**config.mk**
```make
export PLATFORM = ihp-sg13g2
export DESIGN_NAME = flappy_render
export DESIGN_NICKNAME = d
export VERILOG_FILES = /design/src/rtl/flappy_render.sv
export SDC_FILE = /design/constraint.sdc
export NUM_CORES = 1
export LEC_CHECK = 0
export ABC_AREA = 1
export BUFFER_PORTS_ARGS = -buffer_cell sg13g2_buf_2
export CAP_MARGIN = 20
export CORE_MARGIN = 22
export CORE_UTILIZATION = 50
export CTS_CLUSTER_DIAMETER = 100
export CTS_CLUSTER_SIZE = 5
export DETAILED_ROUTE_END_ITERATION = 6
export PLACE_DENSITY_LB_ADDON = 0.2
export SYNTH_ARGS = -nofsm -noshare
export SYNTH_HDL_FRONTEND = slang
export SYNTH_SLANG_ARGS = --single-unit
```
**constraint.sdc**
```tcl
create_clock -name clk -period 3.1 [get_ports clk]
set_input_delay 0.93 -clock clk [delete_from_list [all_inputs] [get_ports clk]]
set_output_delay 0.93 -clock clk [all_outputs]
set_load 0.005 [all_outputs]
```
**src/rtl/flappy_render.sv**
```systemverilog
// Flappy Brick pixel renderer and per-frame game-state engine.
// Consumes VGA raster counters and produces a registered 3-3-2 RGB pixel.
module flappy_render #(
  parameter int BRICK_X    = 200,
  parameter int BRICK_SIZE = 16,
  parameter int PIPE_W     = 40,
  parameter int GAP_H      = 120,
  parameter int SCROLL     = 2,
  parameter int GRAVITY    = 1,
  parameter int FLAP_VEL   = 8
) (
  input  logic       clk,
  input  logic       rst,
  input  logic [9:0] hc,
  input  logic [9:0] vc,
  input  logic       videoen,
  input  logic       flap,
  output logic [7:0] rgb,
  output logic [7:0] score,
  output logic       dead
);

  localparam logic [1:0] S_IDLE = 2'd0;
  localparam logic [1:0] S_PLAY = 2'd1;
  localparam logic [1:0] S_DEAD = 2'd2;

  localparam logic signed [10:0] Y_START   = 11'sd232;
  localparam logic signed [10:0] Y_MAX     = 11'(480 - BRICK_SIZE);
  localparam logic signed [10:0] B_SIZE    = 11'(BRICK_SIZE);
  localparam logic signed [5:0]  V_MAX     = 6'sd15;
  localparam logic signed [5:0]  V_GRAV    = 6'(GRAVITY);
  localparam logic signed [5:0]  V_FLAP    = 6'(-FLAP_VEL);
  localparam logic [9:0]         PX_START  = 10'd640;
  localparam logic [9:0]         PX_SCROLL = 10'(SCROLL);
  localparam logic [9:0]         BX_LO     = 10'(BRICK_X);
  localparam logic [9:0]         BX_HI     = 10'(BRICK_X + BRICK_SIZE);
  localparam logic [10:0]        P_W       = 11'(PIPE_W);
  localparam logic [9:0]         G_H       = 10'(GAP_H);
  localparam logic [8:0]         GAP_START = 9'd180;
  localparam logic [8:0]         GAP_BASE  = 9'd60;

  function automatic logic [7:0] lfsr_next(input logic [7:0] v);
    return {v[6:0], v[7] ^ v[5] ^ v[4] ^ v[3]};
  endfunction

  logic [1:0]         state_r;
  logic signed [10:0] brick_y_r;
  logic signed [5:0]  vel_r;
  logic [9:0]         pipe_x_r;
  logic [8:0]         gap_y_r;
  logic [7:0]         lfsr_r;
  logic [7:0]         score_r;
  logic [7:0]         rgb_r;
  logic               hit_r;
  logic               flap_pend_r;
  logic               sync0_r;
  logic               sync1_r;
  logic               sync2_r;

  logic [9:0]         x_s;
  logic [9:0]         y_s;
  logic signed [10:0] y_sg_s;
  logic               tick_s;
  logic               edge_s;
  logic               restart_s;
  logic signed [5:0]  vel_inc_s;
  logic signed [5:0]  vel_new_s;
  logic signed [10:0] y_new_s;
  logic               die_s;
  logic               brick_px_s;
  logic               pipe_px_s;

  // Raster decode, physics step and pixel classification
  always_comb begin
    x_s        = hc - 10'd144;
    y_s        = vc - 10'd31;
    y_sg_s     = signed'({1'b0, y_s});
    tick_s     = (hc == 10'd799) && (vc == 10'd520);
    edge_s     = sync1_r & ~sync2_r;
    restart_s  = (state_r == S_DEAD) && edge_s;
    vel_inc_s  = (vel_r > (V_MAX - V_GRAV)) ? V_MAX : (vel_r + V_GRAV);
    vel_new_s  = flap_pend_r ? V_FLAP : vel_inc_s;
    y_new_s    = brick_y_r + {{5{vel_new_s[5]}}, vel_new_s};
    die_s      = (y_new_s < 11'sd0) || (y_new_s > Y_MAX) || hit_r;
    brick_px_s = (x_s >= BX_LO) && (x_s < BX_HI) &&
                 (y_sg_s >= brick_y_r) && (y_sg_s < (brick_y_r + B_SIZE));
    // Pipe columns clip at the right screen edge; the gap is open vertically
    pipe_px_s  = ({1'b0, x_s} >= {1'b0, pipe_x_r}) &&
                 ({1'b0, x_s} < ({1'b0, pipe_x_r} + P_W)) && (x_s < 10'd640) &&
                 ((y_s < {1'b0, gap_y_r}) || (y_s >= ({1'b0, gap_y_r} + G_H)));
  end

  // Game state, flap synchronizer, LFSR and collision latch
  always_ff @(posedge clk) begin
    if (rst) begin
      state_r     <= S_IDLE;
      brick_y_r   <= Y_START;
      vel_r       <= 6'sd0;
      pipe_x_r    <= PX_START;
      gap_y_r     <= GAP_START;
      lfsr_r      <= 8'hA5;
      score_r     <= 8'd0;
      hit_r       <= 1'b0;
      flap_pend_r <= 1'b0;
      sync0_r     <= 1'b0;
      sync1_r     <= 1'b0;
      sync2_r     <= 1'b0;
    end else begin
      sync0_r <= flap;
      sync1_r <= sync0_r;
      sync2_r <= sync1_r;
      lfsr_r  <= lfsr_next(lfsr_r);
      hit_r   <= (tick_s || restart_s) ? 1'b0 : (hit_r | (videoen & brick_px_s & pipe_px_s));
      case (state_r)
        S_IDLE: begin
          if (edge_s) begin
            state_r     <= S_PLAY;
            flap_pend_r <= 1'b1;
          end
        end
        S_PLAY: begin
          if (tick_s) begin
            vel_r     <= vel_new_s;
            brick_y_r <= y_new_s;
            if (pipe_x_r < PX_SCROLL) begin
              pipe_x_r <= PX_START;
              gap_y_r  <= GAP_BASE + {1'b0, lfsr_r};
              score_r  <= score_r + 8'd1;
            end else begin
              pipe_x_r <= pipe_x_r - PX_SCROLL;
            end
            state_r     <= die_s ? S_DEAD : S_PLAY;
            // An edge landing on the tick itself is kept for the next tick
            flap_pend_r <= edge_s;
          end else if (edge_s) begin
            flap_pend_r <= 1'b1;
          end
        end
        S_DEAD: begin
          if (edge_s) begin
            state_r     <= S_IDLE;
            brick_y_r   <= Y_START;
            vel_r       <= 6'sd0;
            pipe_x_r    <= PX_START;
            gap_y_r     <= GAP_START;
            score_r     <= 8'd0;
            flap_pend_r <= 1'b0;
          end
        end
        default: state_r <= S_IDLE;
      endcase
    end
  end

  // Registered colour with brick over pipe over background priority
  always_ff @(posedge clk) begin
    if (rst) begin
      rgb_r <= 8'h00;
    end else if (!videoen) begin
      rgb_r <= 8'h00;
    end else if (brick_px_s) begin
      rgb_r <= 8'hE0;
    end else if (pipe_px_s) begin
      rgb_r <= 8'h1C;
    end else if (state_r == S_DEAD) begin
      rgb_r <= 8'h49;
    end else begin
      rgb_r <= 8'h5B;
    end
  end

  assign rgb   = rgb_r;
  assign score = score_r;
  assign dead  = (state_r == S_DEAD);

endmodule

```
==> flow_summary.json, run 1 <==
{
  "muxShareOfSynthArea": 0,
  "yosysMostFrequentCell": "nand2_1",
  "synth.top_cell.area_share": 0.381,
  "grt_start_max_net_pins": 17,
  "clockBufferDepth": 2,
  "grt.total_usage": 0.0709,
  "cts_hold_buf": 0,
  "cts_resized": 0,
  "rows": 34,
  "die_area_sq_um": 30100,
  "stdcell_area_sq_um": 9530,
  "critPathKind": "in2reg",
  "design.core.area_sq_um": 16600,
  "cts_setup_buffers": 0,
  "rr_endpoint": "score[7]",
  "dr_wl_metal4_um": 422,
  "drt_iter0_markers": 181,
  "endpoint_kind": "flop",
  "fillers": 975,
  "h-tree-depth": 4,
  "ys_types": 31,
  "run_status": "finished, violations left",
  "synth_seq_cells": 65,
  "reg2reg_slack_ns": 0.93,
  "period_needed_ns": 2.61,
  "finClkSkew_ns": 0.00567,
  "antenna_found_initial": 0,
  "overflow": 0,
  "violations": "max-fanout violations",
  "arrival_ns": 2.82,
  "tightest_slew_ns": 0.361,
  "whs_ns": 0.273,
  "drc": 0,
  "insertion_delay_ns": 0.33,
  "clk_pin_slew_worst_paths_ns": 0.03,
  "dpl.cell_count": 760,
  "metal2_length_um": 8300,
  "start_util": 0.504,
  "report.final.slew_viol_count": 0,
  "seq_area_frac_synth": 0.381,
  "cts_tree": "built",
  "start_kind": "input port",
  "rr_startpoint": "pipe_x_r[2]",
  "netlist_area_sq_um": 8370,
  "power-per-cell-area_nw_per_um2": 205,
  "cts-root-buf": "buf_4",
  "fp.dieH_um": 173,
  "ys_warn_count": 1,
  "p_leak_nw": 478,
  "grt_pass1_wl_um": 25000,
  "syn_inst": 659,
  "routedWlPerCell_um": 19.4,
  "viasPerCell": 5.39,
  "diodes": 0,
  "max_slew_margin": 0.856,
  "port-buffer-count": 40,
  "ant_nets": 0,
  "pin_count": 41,
  "num_vias": 4268,
  "tap_cells": 0,
  "grt_pass1_vias": 4245,
  "maxCapViolCount": 0,
  "fmax_mhz": 383,
  "power.total_mw": 1.95,
  "vdd_drop_max_uv": 6050,
  "synth-compound-area-share": 0.136,
  "rsz0062_at_grt": "no",
  "r2r_cells": 22,
  "synth_comb_area_leader": "simple AND/OR/NAND/NOR gates",
  "avgSynthCellArea_sq_um": 12.7,
  "period_share": 0.842,
  "hold_class": "reg2reg",
  "layout-drive-gt1-share": 0.125,
  "die_w_um": 173,
  "dpl-instance-area_sq_um": 9060,
  "area_growth_pct": 13.9,
  "dr_wl_metal3_um": 6660,
  "synth-xor-area-share": 0.0711,
  "cts_made_buffers": 17,
  "fin_cells": 792,
  "yosys-top-cells-area": "dfrbpq_1 (38%), nand2_1 (11%), a21oi_1 (6.2%)",
  "synthFlopType": "dfrbpq_1",
  "startpoint": "hc[8]",
  "cp.required_ns": 3.31,
  "nets": 803,
  "yosys.area_share.simple": 0.317,
  "dp_hpwl_um": 12500,
  "crit_fanout": 8,
  "cts_sinks": 65,
  "cp-endpoint": "score[7]",
  "drt_pass1_iterations": 4,
  "drv_fanout": 1,
  "yosysTopAreaCell": "dfrbpq_1",
  "drt-total-wl_um": 15400,
  "final.setup.tns_ns": 0,
  "synth_commonest_cells": "nand2_1 (128), inv_1 (86), dfrbpq_1 (65)",
  "hold_viol": 0,
  "routabilityCongestion": 0.511,
  "setup_viol": 0
}
-- report_power, final --
| part | switching [mW] | internal (mW) |
|---|---|---|
| Sequential | 0.00630 | 1.13 |
| Combinational | 0.0947 | 0.0562 |
| Clock | 0.260 | 0.403 |
-- through the flow --
| stage | setup WS (ns) | utilization |
|---|---|---|
| finish | 0.491 | 0.575 |
| global route | 0.318 | 0.575 |
| CTS | 0.492 | 0.575 |
| detailed placement | 0.146 | 0.546 |
| global placement | 0.291 | 0.546 |
| floorplan | 0.634 | - |
-- how the worst min path moves through the flow --
stage | startpoint | endpoint | slack (ns) | cells after the start
after floorplan | sync0_r | sync1_r | 0.25 | 1
after global placement | sync1_r | sync2_r | 0.26 | 2
after detailed placement | sync1_r | sync2_r | 0.27 | 2
after CTS | sync1_r | sync2_r | 0.27 | 2
after global routing | sync0_r | sync1_r | 0.28 | 1
final | sync1_r | sync2_r | 0.27 | 2
-- worst max-delay path, stage by stage --
cell and delay [ns]:
buf_2 0.06, inv_1 0.04, nor4_1 0.30, nand3_1 0.22, nor2_1 0.15, nand2_2 0.08
inv_2 0.06, nor2_2 0.08, nor2_2 0.10, nand3_1 0.11, inv_2 0.05, nand2_1 0.06
inv_2 0.04, nand2_1 0.06, inv_2 0.04, nand2_1 0.06, inv_2 0.04, nand2_1 0.06
inv_2 0.05, nand2_2 0.06, o21ai_1 0.12, a21oi_1 0.05
-- final cells by class --
class,count,area [sq um],share of cell area
Timing Repair Buffer,56,479,0.0502
Inverter,95,537,0.0563
Clock inverter,15,81.6,0.00856
Clock buffer,17,392,0.0411
Tie cell,65,472,0.0495
Multi-Input combinational cell,479,4390,0.460
Sequential cell,65,3180,0.334
-- placed cells by master (no fill, tap or decap), drive strengths merged --
| master | netlist | routed |
|---|---|---|
| nand2b | 22 | 22 |
| nor2b | 14 | 14 |
| xor2 | 6 | 6 |
| or2 | 1 | 1 |
| nand2 | 149 | 149 |
| nor3 | 19 | 19 |
| nand3b | 2 | 2 |
| tiehi | 1 | 65 |
| and3 | 3 | 3 |
| dfrbpq | 65 | 65 |
| nor2 | 57 | 57 |
| and4 | 1 | 1 |
| o21ai | 53 | 53 |
| xnor2 | 35 | 35 |
| inv | 95 | 110 |
| nand4 | 4 | 4 |
| nor4 | 5 | 5 |
| a21oi | 58 | 58 |
| buf | 19 | 73 |
| a21o | 4 | 4 |
| a22oi | 7 | 7 |
| nand3 | 39 | 39 |
-- kinds of logic after synthesis --
| group | Yosys count |
|---|---|
| DFF | 65 |
| other | 1 |
| AOI/OAI and AO/OA | 122 |
| buffers and inverters | 114 |
| and+or+nand+nor | 316 |
| xor gates and xnor gates | 41 |
-- flip-flops by register name, summed over array words and instances (netlist names) --
| signal | cells |
|---|---|
| brick_y_r | 11 |
| gap_y_r | 9 |
| pipe_x_r | 9 |
| lfsr_r | 8 |
| score | 8 |
| rgb | 7 |
| vel_r | 6 |
| state_r | 2 |
| flap_pend_r | 1 |
| hit_r | 1 |
| sync0_r | 1 |
| sync1_r | 1 |
| sync2_r | 1 |
-- metal layers --
metal,up-vias,part of all wire,track usage
Metal1,2357,-,-
Metal2,1837,0.54,0.178
Metal4,0,0.027,0
Metal3,74,0.43,0.113
Metal5,-,0,0
Note: power is estimated with default switching activity, not from simulation.
==> inputs of run 2 (changes only) <==
- clock period: 3.1 -> 2.6 ns (I/O delays scaled with it)
==> run 2 against run 1 <==
Effect of this change: the run still ends with max-fanout violations unresolved; register-to-register slack got worse by 0.42 ns; final area rose by 0.91%; first-iteration DRC count rose by 35%; flip-flop and latch count did not move; via count rose by 2.7%; combinational power rose by 23%; die area did not move; utilization rose by 0.52 points; cell count rose by 1.5%; clock skew fell by 0.0011 ns; routed wire length rose by 2.8%; sequential share of layout area fell by 0.30 points; critical path type unchanged; critical endpoint is now hit_r; largest cell class unchanged.
==> flow_summary.json, run 2 (same netlist as run 1, synthesis figures left out) <==
{
  "run_status": "finished, violations left",
  "violations": "max-fanout violations",
  "setup_viol": 0,
  "p_leak_nw": 472,
  "max_slew_margin": 0.841,
  "die_area_sq_um": 30100,
  "period_needed_ns": 2.31,
  "rr_endpoint": "state_r[0]",
  "clkPwrFrac": 0.338,
  "fmax_mhz": 433,
  "drv_fanout": 1,
  "cts_hold_buf": 0,
  "grt_pass1_wl_um": 25800,
  "clockBufferDepth": 2,
  "swShare": 0.185,
  "routabilityCongestion": 0.513,
  "maxCapViolCount": 0,
  "dpl-instance-area_sq_um": 9150,
  "dp_hpwl_um": 12800,
  "grt_start_max_net_pins": 17,
  "layout-drive-gt1-share": 0.123,
  "top_regs": "brick_y_r: 11 flops, gap_y_r: 9 flops, pipe_x_r: 9 flops",
  "reg2reg_slack_ns": 0.51,
  "drt_pass1_iterations": 4,
  "tightest_slew_ns": 0.400,
  "arrival_ns": 2.50,
  "ant_nets": 0,
  "clk_pin_slew_worst_paths_ns": 0.03,
  "critPathKind": "in2reg",
  "period_share": 0.888,
  "cts_resized": 0,
  "area_growth_pct": 15.0,
  "rsz0062_at_grt": "no",
  "netSwitchingPower_mw": 0.430,
  "drt-total-wl_um": 15800,
  "nets": 815,
  "antenna_found_initial": 0,
  "hold_end": "sync1_r",
  "start_util": 0.504,
  "dpl.cell_count": 772,
  "final.setup.tns_ns": 0,
  "startpoint": "vc[0]",
  "endpoint_kind": "flop",
  "grt_pass1_vias": 4300,
  "seq_power_share": 0.583,
  "port-buffer-count": 40,
  "diodes": 0,
  "whs_ns": 0.260,
  "cts_setup_buffers": 0,
  "final_cell_mix": "nand2_1 (128), inv_1 (101), dfrbpq_1 (65), tiehi (65), a21oi_1 (57)",
  "drc": 0,
  "path_delay_family": "simple AND/OR/NAND/NOR gates",
  "insertion_delay_ns": 0.33,
  "hold_depth": 1,
  "h-tree-depth": 4,
  "start_kind": "input port",
  "drt_iter0_markers": 245,
  "cp.required_ns": 2.79,
  "worstPathBufferInverterCount": 4,
  "cts-root-buf": "buf_4",
  "finClkSkew_ns": 0.00454,
  "hold_class": "reg2reg",
  "p_comb_frac": 0.080,
  "num_vias": 4385,
  "regMostFlops": "brick_y_r",
  "tap_cells": 0,
  "stdcell_area_sq_um": 9620,
  "report.final.slew_viol_count": 0,
  "design.core.area_sq_um": 16600,
  "fin_cells": 804,
  "routedWlPerCell_um": 19.7,
  "crit_path_cell_trace": "buf_2, nand2_1, nor2_1, inv_1, nor2_2, inv_1, nor2_1, xnor2_1, inv_1, nand2_1, nand3_1, nand3_1, nand3_1, nand3_1, nand2_1, nand3_1, nand2_1, nor3_1, nor2_1, nor3_1",
  "rr_startpoint": "vel_r[0]",
  "crit_slowest_cell": "xnor2_1",
  "cts_tree": "built",
  "p_int_mw": 1.90,
  "fp.dieH_um": 173,
  "critPathMostFrequentCell": "nand3_1",
  "cts_sinks": 65,
  "vdd_drop_max_uv": 6480,
  "grt.total_usage": 0.0731,
  "layout_commonest_cell": "nand2_1",
  "pin_count": 41,
  "r2r_cells": 23,
  "hold_viol": 0,
  "overflow": 0,
  "critical_path.max_stage_delay_ns": 0.22,
  "die_w_um": 173,
  "crit_fanout": 5,
  "power-per-cell-area_nw_per_um2": 242,
  "viasPerCell": 5.45,
  "largest_reg_flops": 11,
  "cts_made_buffers": 17,
  "rows": 34,
  "hold_path.startpoint": "sync0_r"
}
==> run 2: cell types whose count changed in the layout (fill, tap and decap cells not counted) <==
cell,before,now
buf_1,16,28
==> run 2: power by group through the flow <==
stage                     sequential, mW  combinational [mW]  clock [mW]
final                               1.35               0.185       0.786
after global routing                1.36               0.209       0.844
after CTS                           1.35               0.182       0.803
after detailed placement            1.37               0.181           0
after global placement              1.37               0.177           0
after floorplan                     1.37               0.134           0
==> run 2: through the flow <==
| step | setup WS [ns] | util | total power [mW] |
|---|---|---|---|
| 6_report | 0.292 | 0.580 | 2.33 |
| 5_1_grt | 0.0851 | 0.580 | 2.41 |
| 4_1_cts | 0.327 | 0.580 | 2.34 |
| 3_5_place_dp | 0.00204 | 0.551 | 1.55 |
| 3_3_place_gp | 0.0686 | 0.551 | 1.54 |
| 2_1_floorplan | 0.284 | - | 1.50 |
==> run 2: layout make-up <==
type | instances | area, sq um
fillers | 974 | 6970
multi-input cells | 479 | 4390
flip-flops and latches | 65 | 3180
repair buffers | 68 | 566
inverters | 95 | 537
tie cells | 65 | 472
clock buffers | 17 | 392
clock inverters | 15 | 81.6
==> run 2: worst max path at each step <==
stage,endpoint,cells past startpoint
floorplan,score[7],23
global placement,rgb[1],18
detailed placement,rgb[1],18
CTS,hit_r,20
global route,hit_r,20
finish,hit_r,20
==> run 2: worst register-to-register path, stage delays in order (launching register included) <==
cell and delay (ns):
dfrbpq_1 0.23, nand2_2 0.08, nor2b_2 0.07, nand2_2 0.08, nand2_2 0.05, nand2_2 0.09
nand2_2 0.05, nand3_1 0.11, o21ai_1 0.18, nand2_2 0.08, nand2_2 0.05, nand2_2 0.05
nand2_2 0.04, nand4_1 0.13, nand2_1 0.09, xor2_1 0.14, nor2_1 0.06, nand2_1 0.05
nand2_2 0.05, nor2b_2 0.06, nand2_2 0.07, nand2_2 0.04, nand2_2 0.05, a21oi_2 0.06
==> run 2: per-layer routing <==
layer,routed length (um),vias up,GRT usage
Metal1,-,2374,-
Metal2,8640,1905,0.188
Metal3,6730,104,0.113
Metal4,444,2,0
Metal5,1,-,0
